### src/rtl/instr_fetch_unit.sv
// Instruction fetch controller: drives the PC register, issues one imem read per PC,
// and buffers {fault, pc, instr} toward decode in a small FIFO with redirect flush.
`ifndef XLEN_32b
`define XLEN_32b 1
`endif
`ifndef XLEN_64b
`define XLEN_64b 2
`endif

module instr_fetch_unit #(
   parameter int XLEN     = `XLEN_64b,
   parameter int FQ_DEPTH = 4
) (
   input  logic                       i_clk,
   input  logic                       i_rst_n,
   input  logic                       i_clk_en,
   input  logic [(1<<(XLEN+4))-1:0]   i_pc,
   output logic                       o_pc_wr_en,
   output logic [(1<<(XLEN+4))-1:0]   o_pc_next,
   input  logic                       i_redirect,
   input  logic [(1<<(XLEN+4))-1:0]   i_redirect_pc,
   output logic                       o_imem_req_valid,
   input  logic                       i_imem_req_ready,
   output logic [(1<<(XLEN+4))-1:0]   o_imem_addr,
   input  logic                       i_imem_rsp_valid,
   input  logic [31:0]                i_imem_rsp_data,
   input  logic                       i_imem_rsp_err,
   output logic                       o_if_valid,
   input  logic                       i_if_ready,
   output logic [31:0]                o_if_instr,
   output logic [(1<<(XLEN+4))-1:0]   o_if_pc,
   output logic                       o_if_fault,
   output logic [1:0]                 o_dbg_state
);

   localparam int AW = 1 << (XLEN + 4);
   localparam int PW = $clog2(FQ_DEPTH);
   localparam int CW = PW + 1;

   // Handshakes: a request transfers on a cycle where o_imem_req_valid and i_imem_req_ready
   // are both high; a queue entry transfers on o_if_valid and i_if_ready both high.
   typedef enum logic [1:0] {REQ, WAIT, DROP, HALT} state_t;

   state_t          state;
   logic [31:0]     q_instr [FQ_DEPTH];
   logic [AW-1:0]   q_pc    [FQ_DEPTH];
   logic            q_fault [FQ_DEPTH];
   logic [PW-1:0]   rd_ptr;
   logic [PW-1:0]   wr_ptr;
   logic [CW-1:0]   count;
   logic [AW-1:0]   req_pc;

   logic            live;
   logic            in_flight;
   logic            space;
   logic            aligned;
   logic            req_fire;
   logic            fault_push;
   logic            rsp_push;
   logic            push;
   logic            pop;
   logic            push_fault;
   logic [AW-1:0]   push_pc;
   logic [31:0]     push_instr;

   always_comb begin
      live       = i_rst_n & i_clk_en;
      in_flight  = (state == WAIT) || (state == DROP);
      // An outstanding request reserves a slot so its response can never overflow.
      space      = (count + CW'(in_flight)) < CW'(FQ_DEPTH);
      aligned    = (i_pc[1:0] == 2'b00);

      o_imem_req_valid = live & ~i_redirect & (state == REQ) & space & aligned;
      req_fire         = o_imem_req_valid & i_imem_req_ready;
      fault_push       = live & ~i_redirect & (state == REQ) & space & ~aligned;
      rsp_push         = live & ~i_redirect & (state == WAIT) & i_imem_rsp_valid;
      push             = fault_push | rsp_push;
      pop              = live & ~i_redirect & o_if_valid & i_if_ready;

      o_pc_wr_en = live & (i_redirect | req_fire);
      o_pc_next  = '0;
      if (live && i_redirect) begin
         o_pc_next = i_redirect_pc;
      end else if (req_fire) begin
         o_pc_next = i_pc + AW'(4);
      end
      o_imem_addr = i_pc;

      push_fault = fault_push ? 1'b1  : i_imem_rsp_err;
      push_pc    = fault_push ? i_pc  : req_pc;
      push_instr = fault_push ? 32'h0 : i_imem_rsp_data;
   end

   assign o_if_valid  = (count != '0);
   assign o_if_instr  = q_instr[rd_ptr];
   assign o_if_pc     = q_pc[rd_ptr];
   assign o_if_fault  = q_fault[rd_ptr];
   assign o_dbg_state = state;

   always_ff @(posedge i_clk or negedge i_rst_n) begin
      if (!i_rst_n) begin
         state  <= REQ;
         rd_ptr <= '0;
         wr_ptr <= '0;
         count  <= '0;
         req_pc <= '0;
         for (int i = 0; i < FQ_DEPTH; i++) begin
            q_instr[i] <= '0;
            q_pc[i]    <= '0;
            q_fault[i] <= 1'b0;
         end
      end else if (i_clk_en) begin
         if (i_redirect) begin
            rd_ptr <= '0;
            wr_ptr <= '0;
            count  <= '0;
            // A response arriving with the redirect is consumed here, so no drop is needed.
            case (state)
               WAIT, DROP: state <= i_imem_rsp_valid ? REQ : DROP;
               default:    state <= REQ;
            endcase
         end else begin
            if (push) begin
               q_instr[wr_ptr] <= push_instr;
               q_pc[wr_ptr]    <= push_pc;
               q_fault[wr_ptr] <= push_fault;
               wr_ptr          <= wr_ptr + PW'(1);
            end
            if (pop) begin
               rd_ptr <= rd_ptr + PW'(1);
            end
            count <= count + CW'(push) - CW'(pop);
            case (state)
               REQ: begin
                  if (req_fire) begin
                     req_pc <= i_pc;
                     state  <= WAIT;
                  end else if (fault_push) begin
                     state  <= HALT;
                  end
               end
               WAIT:    if (i_imem_rsp_valid) state <= REQ;
               DROP:    if (i_imem_rsp_valid) state <= REQ;
               default: state <= HALT;
            endcase
         end
      end
   end

endmodule
### config.mk
export PLATFORM = ihp-sg13g2
export DESIGN_NAME = instr_fetch_unit
export DESIGN_NICKNAME = d
export VERILOG_FILES = /design/src/rtl/instr_fetch_unit.sv
export SDC_FILE = /design/constraint.sdc
export NUM_CORES = 1
export LEC_CHECK = 0
export BUFFER_PORTS_ARGS = -buffer_cell sg13g2_buf_2
export CAP_MARGIN = 20
export CORE_MARGIN = 24
export CORE_UTILIZATION = 50
export CTS_CLUSTER_SIZE = 6
export DETAILED_ROUTE_END_ITERATION = 10
export GPL_ROUTABILITY_DRIVEN = 0
export GPL_TIMING_DRIVEN = 1
export HOLD_SLACK_MARGIN = 0.03
export PLACE_DENSITY_LB_ADDON = 0.15
export SLEW_MARGIN = 20
export SYNTH_ARGS = -nofsm -noshare
export SYNTH_HDL_FRONTEND = slang
export SYNTH_SLANG_ARGS = --single-unit
### constraint.sdc
create_clock -name i_clk -period 1.6 [get_ports i_clk]
set_input_delay 0.24 -clock i_clk [delete_from_list [all_inputs] [get_ports i_clk]]
set_output_delay 0.24 -clock i_clk [all_outputs]
set_load 0.03 [all_outputs]
Yosys cells after proc, flatten, opt, wreduce, memory -nomap -nowiden --
Cells that the tools add are included.
Operators by class: $add $sub $neg 6, multipliers 0, div/mod/pow operators 0, order comparisons 4, equality and inequality tests 4, shifts and indexed selects 0, muxes and demuxes 35, bitwise operators 18, reductions and logical operators 14
Operator list (count):
- 64-bit 2-to-1 mux | 6
- 256-bit bitwise mux | 1
- 64-bit binary-select mux with 2-bit select | 1
- 128-bit bitwise mux | 1
- 64-bit demux with 2-bit select | 1
- 32-bit 2-to-1 mux | 4
- 64-bit by 3-bit adder with 64-bit output, second input constant | 1
- 32-bit binary-select mux with 2-bit select | 1
- 32-bit demux with 2-bit select | 1
- 2-bit 2-to-1 mux | 10
- 1-bit bitwise AND | 12
- 3-bit by 1-bit adder with 3-bit output | 2
- 3-bit >= comparator, second input constant | 2
- 2-bit NOT with 3-bit output | 2
- 3-bit AND reduction | 2
- 2-bit by 1-bit adder with 2-bit output, second input constant | 2
- 4-bit bitwise mux | 1
- 2-bit zero test | 2
- 1-bit 2-to-1 mux | 4
- 4-bit inequality test, second input constant | 1
- 2-bit case mux with 2 select lines | 1
- 2-bit AND reduction | 2
- 4-bit AND reduction | 1
- 2-bit nonzero test | 2
- 15 further kinds | 18
Word-level totals: register bits after elaboration 461, bits in latches 0, bits in writable memories 0, ROM bits 0, input port bits 168, output and inout bits 230, word-level logic and storage cells 98, memories kept 0

Logic depth before layout (Yosys ltp) --
Gate-level depths: netlist of run 1.
word-level depth 10, mapped depth 11, mapped depth without buffers 6

Worst setup path before layout of run 1 --
OpenSTA, ideal clock, no wires.
path kind input to output, start input port i_pc[26], end output port o_pc_next[61], data arrival time 1509 ps, data required time 1360 ps, path slack -149 ps, cell stages on the path 11, buffers on the path 5, cells stage by stage buf_8 and4_1 buf_2 and4_1 buf_8 nand3_1 buf_4 buf_16 nor4_2 xnor2_1 o21ai_1
Between the ends: longest elaborated chain between the ends 3
Ends and longest elaborated chain:
- start, declared | RTL line 17 | input logic [(1<<(XLEN+4))-1:0] i_pc,
- 64-bit by 3-bit adder with 64-bit output | RTL line 85 | o_pc_next = i_pc + AW'(4);
- 64-bit 2-to-1 mux | RTL line 84 | end else if (req_fire) begin
- 64-bit 2-to-1 mux | RTL line 82 | if (live && i_redirect) begin
- end, declared | RTL line 19 | output logic [(1<<(XLEN+4))-1:0] o_pc_next,
Every way passes these cells.

Final worst setup path of run 1 --
start input port i_pc[26], end output port o_pc_next[31]
Same word-level chain as after synthesis.

==> impl_metrics.toml, run 1 <==
[synth]
yosys_warnings = 1
synth_nets = 2399
ys_types = 35
synth_cells = 2231
synth.top_cells.by_area = "dfrbpq_1, o21ai_1, nand2_1"
synth_common_cells = "nand2_1, o21ai_1, dfrbpq_1"
ys_ff_latch = 461
synth_ff_type = "dfrbpq_1"
yosysSeqAreaShare_pct = 53.07
synthMostInstantiatedCell = "nand2_1"
synth_area_sq_um = 42560
syn_avg_cell_area_sq_um = 19.08
synth_top_cell_area_share_pct = 53.07
yosysTopAreaCell = "dfrbpq_1"

[floorplanning]
dieArea_sq_um = 115400
die_w_microns = 339.8
io_pins = 398
start_util_pct = 50.85
die_h_microns = 339.8
taps = 0
rows = 76
core_sq_um = 83700

[sta]
drv_fanout = 1
hold_violations = 0
period_share_pct = 118.5
worst_slack_ps = -296.0
slew-limit-headroom_pct = 88.81
rsz0062_at_grt = "yes"
fin_skew_ps = 20.72
tns_ps = -12020
period_minus_slack_ps = 1896
worst_slew_pin_slew_ps = 280.6
fmax_mhz = 527.4
drv_slew = 0
finalSetupViolCount = 63

[power_and_ir_drop]
powerDensity_nw_per_um2 = 763.2
leakage_nw = 2290
p_total_mw = 41.73
ir_drop_mv = 17.22

[critical_path]
r2r-end = "q_pc[115]"
r2r_cells = 10
endpoint_kind = "output pin"
worstSetupPathType = "in2out"
r2r_slack_ps = 100
critPathMaxFanout = 5
r2r_start = "count[2]"
cp.required_ps = 1360
worstPathArrival_ps = 1660
startpoint_type = "primary input"

[clock_tree]
clockRootBuffer = "buf_16"
cts_tree = "done"
clock_latency_ps = 330
cts_made_buffers = 94
clock-sinks = 461
clkTransAtPathRegs_ps = 20
max-clock-path-buffers = 3
htree_levels = 4

[drt]
wl_per_cell_microns = 32.97
wirelength_microns = 98120
drtIter0Drc = 812
dr.pass1.iters = 4
drc = 0
viasPerCell = 6.356
postRouteAntennaNets = 0
via_count = 18920

[grt]
grt_max_degree = 17
globalRoute.totalOverflow = 0
grtUsageTotal_pct = 10.74
grt_first_pass_wirelength_microns = 147200
grt_pass1_vias = 19810
antenna_found_initial = 0

[place]
dpl_worst_slack_ps = -416.1
port_buffers = 397
dp_hpwl_microns = 76820

[cells_and_area]
nets = 3138
area_growth_pct = 28.47
insertedDiodeCount = 0
finish.utilization_pct = 65.32
drive_gt1_share_pct = 28.06

[flow_run]
maxCapViolations = 0

[outcome]
status = "finished, violations left"
violations = "fanout limit, setup timing"

[hold_path]
min-delay-start = "i_imem_rsp_data[2]"
min_to = "q_instr[34]"
hold_path_class = "in2reg"
min_path_cells = 3
-- cells by family after synthesis --
| kind of cell | after synthesis | share of synthesized area [%] |
|---|---|---|
| AND/OR/NAND/NOR | 707 | 13.64 |
| AO/OA/AOI/OAI | 548 | 11.70 |
| flip-flops | 461 | 53.07 |
| buffers and inverters | 306 | 8.689 |
| multiplexers | 144 | 10.69 |
| XOR/XNOR | 65 | 2.217 |
-- routing by layer --
| metal | part of all wire, % | routed length [microns] | track usage, % | vias up |
|---|---|---|---|---|
| Metal1 | - | - | - | 9534 |
| Metal2 | 55 | 53670 | 26.59 | 9101 |
| Metal3 | 43 | 42660 | 17.18 | 280 |
| Metal4 | 1.8 | 1788 | 0.1130 | 0 |
| Metal5 | 0 | 0 | 0 | - |
-- critical path, cell delays in order --
cell and delay [ps]:
buf_16 50, and4_2 220, and4_2 230, buf_1 110
buf_8 80, nand4_1 160, buf_4 140, buf_1 80
xnor2_1 90, o21ai_1 100, buf_2 140
-- worst max-delay path by stage --
stage	start	slack [ps]	endpoint	depth (start not counted)
after floorplan	i_pc[26]	-110	o_pc_next[60]	11
after detailed placement	i_pc[5]	-420	o_pc_next[62]	11
final	i_pc[26]	-300	o_pc_next[31]	11
after CTS	count[2]	-300	o_pc_next[22]	9
after global placement	i_pc[5]	-390	o_pc_next[63]	11
after global routing	i_pc[26]	-380	o_pc_next[57]	10
-- metrics by stage --
stage | hold slack (ps) | cell area (sq um) | std cells
6_report | 125.5 | 54670 | 2976
3_5_place_dp | 268.8 | 48370 | 2833
3_3_place_gp | 264.5 | 48360 | 2831
5_1_grt | 47.25 | 54670 | 2976
2_1_floorplan | 254.9 | 42920 | 2231
4_1_cts | 69.74 | 53400 | 2949
-- area by class of cell --
| class | count | area, sq um |
|---|---|---|
| fill | 3951 | 29030 |
| sequential | 461 | 22590 |
| multi-input combinational | 1464 | 16520 |
| timing repair buffer | 929 | 11020 |
| clock buffer | 101 | 4429 |
| inverter | 20 | 108.9 |
| clock inverter | 1 | 5.443 |
-- power by group --
part | switching [mW] | internal, mW
combinational | 4.58 | 4.35
sequential | 0.888 | 19.2
clock | 3.86 | 8.81
total | 9.33 | 32.4
-- repair_timing --
| action | 4_1_cts | 5_1_grt |
|---|---|---|
| resized for setup | 54 | 132 |
| pin swaps | 29 | 58 |
| hold buffers | 0 | 0 |
| gates cloned | 0 | 0 |
| setup buffers | 14 | 31 |
| endpoints found under the setup margin | 224 | 346 |
-- sequential cells by signal, indices dropped and copies added, names as in the netlist --
signal	flops
q_pc	256
count	3
q_instr	128
wr_ptr	2
rd_ptr	2
req_pc	64
q_fault	4
o_dbg_state	2
-- placed cells by master, fill, tap and decap left out, types with 3 or more instances in the layout --
cell,instances
a21oi_1,33
nand2_1,529
mux4_1,97
and4_1,3
nor2b_1,4
dfrbpq_2,3
nand4_1,14
nor4_2,18
nor2_1,26
xnor2_1,50
a22oi_1,3
buf_4,62
buf_2,441
buf_1,283
a21oi_2,33
nand3_1,13
xor2_1,15
nor3_2,16
buf_8,118
nand2_2,5
nor2_2,7
and2_1,55
o21ai_1,478
dfrbpq_1,458
buf_16,126
mux2_1,47
inv_1,21
Power figures use the tool's default switching activity.
==> inputs of run 2 (changes only) <==
Settings changed: MAX_ROUTING_LAYER set to Metal4, SLEW_MARGIN 20 to 5.
==> impl_metrics.toml, run 2 (synthesized netlist as in run 1, its figures left out) <==
[outcome]
status = "finished, violations left"
violations = "fanout limit, setup timing"

[power_and_ir_drop]
p_total_mw = 41.46
leakage_nw = 2300
p_int_mw = 32.21
powerDensity_nw_per_um2 = 763.0
p_switching_mw = 9.249
comb_power_share_pct = 20.9
seq_power_share_pct = 48.5
clockPowerShare_pct = 30.6
swShare_pct = 22.31
ir_drop_mv = 17.15

[sta]
drv_fanout = 1
period_share_pct = 119.7
slew-limit-headroom_pct = 88.87
rsz0062_at_grt = "yes"
finalSetupViolCount = 63
fin_skew_ps = 10.81
whs_ps = 136.6
worst_slack_ps = -315.5
period_minus_slack_ps = 1916
hold_violations = 0
drv_slew = 0
worst_slew_pin_slew_ps = 279.0
fmax_mhz = 522.0

[clock_tree]
clock-sinks = 461
cts_hold_buf = 0
cts_made_buffers = 94
max-clock-path-buffers = 3
htree_levels = 4
clock_latency_ps = 330
clockRootBuffer = "buf_16"
clkTransAtPathRegs_ps = 20
cts_tree = "done"

[drt]
drtIter0Drc = 829
via_count = 18760
wl_per_cell_microns = 32.98
postRouteAntennaNets = 0
drc = 0
dr.pass1.iters = 4
detailroute.wirelength.metal3_microns = 42730
wl_metal2_microns = 53160
wirelength_microns = 97860
wl_metal4_microns = 1971
viasPerCell = 6.322

[cells_and_area]
seqCellArea_sq_um = 22590
drive_gt1_share_pct = 27.44
insertedDiodeCount = 0
top_register = "q_pc"
reg_top3 = "q_pc: 256 flops, q_instr: 128 flops, req_pc: 64 flops"
num-fill-cells = 3982
multi_input_area_sq_um = 16450
nets = 3129
mostFrequentLayoutCells = "nand2_1, o21ai_1, dfrbpq_1"
area_growth_pct = 27.68
layout_commonest_cell = "nand2_1"
largest_register_ffs = 256

[place]
dp_hpwl_microns = 76820
port_buffers = 397

[flow_run]
maxCapViolations = 0

[critical_path]
worstSetupPathType = "in2out"
critPathMaxFanout = 6
cp.required_ps = 1360
startpoint_type = "primary input"
endpoint_kind = "output pin"
worstPathArrival_ps = 1680

[floorplanning]
core_sq_um = 83700
start_util_pct = 50.85
rows = 76
dieArea_sq_um = 115400
taps = 0
die_w_microns = 339.8
die_h_microns = 339.8
io_pins = 398

[grt]
grt_pass1_vias = 19960
grt_first_pass_wirelength_microns = 147500
antenna_found_initial = 0
globalRoute.totalOverflow = 0
grtUsageTotal_pct = 14.83
grt_max_degree = 17

[hold_path]
hold_path_class = "in2reg"
## run 2: metrics by stage
step           setup TNS, ps  utilization (%)  area, sq um  instances  worst slack [ps]
3_5_place_dp          -30750            57.79        48370       2833            -416.1
4_1_cts               -17230            63.80        53400       2949            -296.0
3_3_place_gp          -22980            57.77        48360       2831            -390.1
6_report              -11890            64.92        54340       2967            -315.5
5_1_grt               -19080            64.92        54340       2967            -379.5
2_1_floorplan          -1164                -        42920       2231            -112.1
## run 2: area by class of cell
class                           count  share of cell area (%)
Timing Repair Buffer              920                   19.80
Multi-Input combinational cell   1464                   30.27
Clock inverter                      1                 0.01002
Inverter                           20                  0.2003
Sequential cell                   461                   41.57
Clock buffer                      101                   8.151
## run 2: power groups by stage
stage | sequential [mW] | combinational, mW | clock (mW)
2_1_floorplan | 19.9 | 5.78 | 0
3_3_place_gp | 20.1 | 8.38 | 0
3_5_place_dp | 20.2 | 8.49 | 0
4_1_cts | 20.1 | 8.62 | 12.7
5_1_grt | 20.3 | 9.39 | 13.2
6_report | 20.1 | 8.69 | 12.7
## run 2: worst paths after layout
path / start / endpoint / slack, ps / depth (start not counted)
setup / recovery: i_pc[26] / o_pc_next[57] / -320 / 10
max in group asynchronous: i_rst_n / q_pc[30] / 270 / 6
hold reg to reg: req_pc[1] / req_pc[1] / 270 / 1
setup reg to reg: count[2] / q_pc[61] / 100 / 11
hold / removal: i_redirect / count[0] / 140 / 2
min in group asynchronous: i_rst_n / q_pc[243] / 340 / 2
## run 2: timing repair
| action | CTS | global route |
|---|---|---|
| pin swaps | 29 | 67 |
| resized for setup | 54 | 90 |
| endpoints found under the setup margin | 224 | 228 |
| setup buffers | 14 | 22 |
## run 2: worst max-delay path, cell delays in order
cell and delay, ps:
buf_16 50, and4_2 220, and4_2 230, buf_1 90, nand4_1 180, buf_4 160, nor4_2 170, xnor2_1 100
o21ai_1 90, buf_2 140
## run 2: layer usage
metal	GRT usage (%)	up-vias	share of wire, %
Metal1	-	9514	-
Metal2	26.40	8993	54
Metal3	17.20	251	44
Metal5	-	-	0
Metal4	0.2916	0	2.0
==> inputs of run 3 (changes only) <==
Settings changed: GPL_TIMING_DRIVEN 1 to 0.
==> impl_metrics.toml, run 3 (synthesized netlist as in run 1, its figures left out) <==
[outcome]
status = "finished, violations left"
violations = "fanout limit, setup timing"

[grt]
antenna_found_initial = 0
grt_first_pass_wirelength_microns = 169800
grtUsageTotal_pct = 17.75
grt_max_degree = 17
grt_pass1_vias = 20550
globalRoute.totalOverflow = 0

[drt]
postRouteAntennaNets = 0
wirelength_microns = 117200
drc = 0
dr.pass1.iters = 5
drtIter0Drc = 1172
wl_per_cell_microns = 39.44
via_count = 20000
viasPerCell = 6.733

[cells_and_area]
largest_register_ffs = 256
design_area_sq_um = 55640
layout_commonest_cell = "nand2_1"
num-fill-cells = 3809
mostFrequentLayoutCells = "nand2_1, o21ai_1, dfrbpq_1"
reg_top3 = "q_pc: 256 flops, q_instr: 128 flops, req_pc: 64 flops"
nets = 3133
top_register = "q_pc"
area_growth_pct = 30.74
finish.utilization_pct = 66.47
drive_gt1_share_pct = 29.65
insertedDiodeCount = 0

[clock_tree]
cts_tree = "done"
max-clock-path-buffers = 3
htree_levels = 4
clkTransAtPathRegs_ps = 20
clock_latency_ps = 340
clock-sinks = 461
cts_made_buffers = 94
clockRootBuffer = "buf_16"

[place]
dpl_worst_slack_ps = -1753
placedInstanceArea_sq_um = 47860
port_buffers = 363
dp_hpwl_microns = 90180

[floorplanning]
core_sq_um = 83700
die_w_microns = 339.8
rows = 76
start_util_pct = 50.85
io_pins = 398
dieArea_sq_um = 115400
taps = 0
die_h_microns = 339.8

[critical_path]
worstPathArrival_ps = 1850
critPathMaxFanout = 5
endpoint_kind = "output pin"
worstSetupPathType = "in2out"
cp.required_ps = 1360
startpoint_type = "primary input"

[sta]
fin_skew_ps = 26.48
period_share_pct = 130.5
rsz0062_at_grt = "yes"
drv_slew = 0
tns_ps = -35250
whs_ps = 116.0
drv_fanout = 1
worst_slack_ps = -487.6
slew-limit-headroom_pct = 84.82
hold_violations = 0
period_minus_slack_ps = 2088
finalSetupViolCount = 217
worst_slew_pin_slew_ps = 380.7
fmax_mhz = 479.0

[power_and_ir_drop]
leakage_nw = 2271
powerDensity_nw_per_um2 = 761.5
ir_drop_mv = 8.831

[hold_path]
hold_path_class = "in2reg"

[flow_run]
maxCapViolations = 0
-- run 3: area by class of cell --
type	count	area [sq um]	area share [%]
clock inverter	1	5.443	0.009783
sequential	461	22590	40.60
clock buffer	101	4429	7.960
multi-input combinational	1464	16530	29.72
buffer	279	4257	7.650
inverter	20	110.7	0.1989
timing repair buffer	645	7715	13.87
-- run 3: what timing repair did --
action                     in CTS  in global routing
pin swaps                      37                 35
hold buffers                    3                  0
setup endpoints to repair     622                567
gates resized for setup       431                 43
setup buffers                  35                 21
hold endpoints to repair        4                  0
-- run 3: power breakdown --
group	switching (mW)	internal, mW
sequential	0.863	19.2
combinational	4.82	4.68
clock	3.96	8.81
-- run 3: path summary, 6_finish.rpt --
path | depth (start not counted) | from | end | slack [ps]
max | 15 | i_pc[5] | o_pc_next[35] | -490
min | 3 | i_imem_rsp_data[4] | q_instr[4] | 120
max reg2reg | 12 | o_dbg_state[1] | req_pc[40] | -320
min reg2reg | 1 | req_pc[1] | req_pc[1] | 280
max in group asynchronous | 5 | i_rst_n | q_pc[31] | 350
min in group asynchronous | 3 | i_rst_n | q_pc[253] | 260
-- run 3: stage by stage --
stage | total power, mW | cells
global placement | 28.54 | 2594
detailed placement | 28.64 | 2821
floorplan | 25.68 | 2231
global route | 43.54 | 2971
CTS | 42.29 | 2952
finish | 42.37 | 2971
-- run 3: critical path: stages --
cell     delay (ps)
buf_2            70
nand4_1         150
buf_4           130
nor4_2          130
buf_2           150
buf_1            80
buf_1            70
buf_1            60
buf_1            70
buf_1            80
buf_1            90
nand4_1         150
xor2_1          140
o21ai_1         110
buf_2           130
-- run 3: layer usage --
layer,track usage [%],vias to the layer above,wire (microns)
Metal1,-,9528,-
Metal2,32.18,9937,62250
Metal3,20.20,538,51120
Metal4,0.2260,0,3822
Metal5,-,-,0
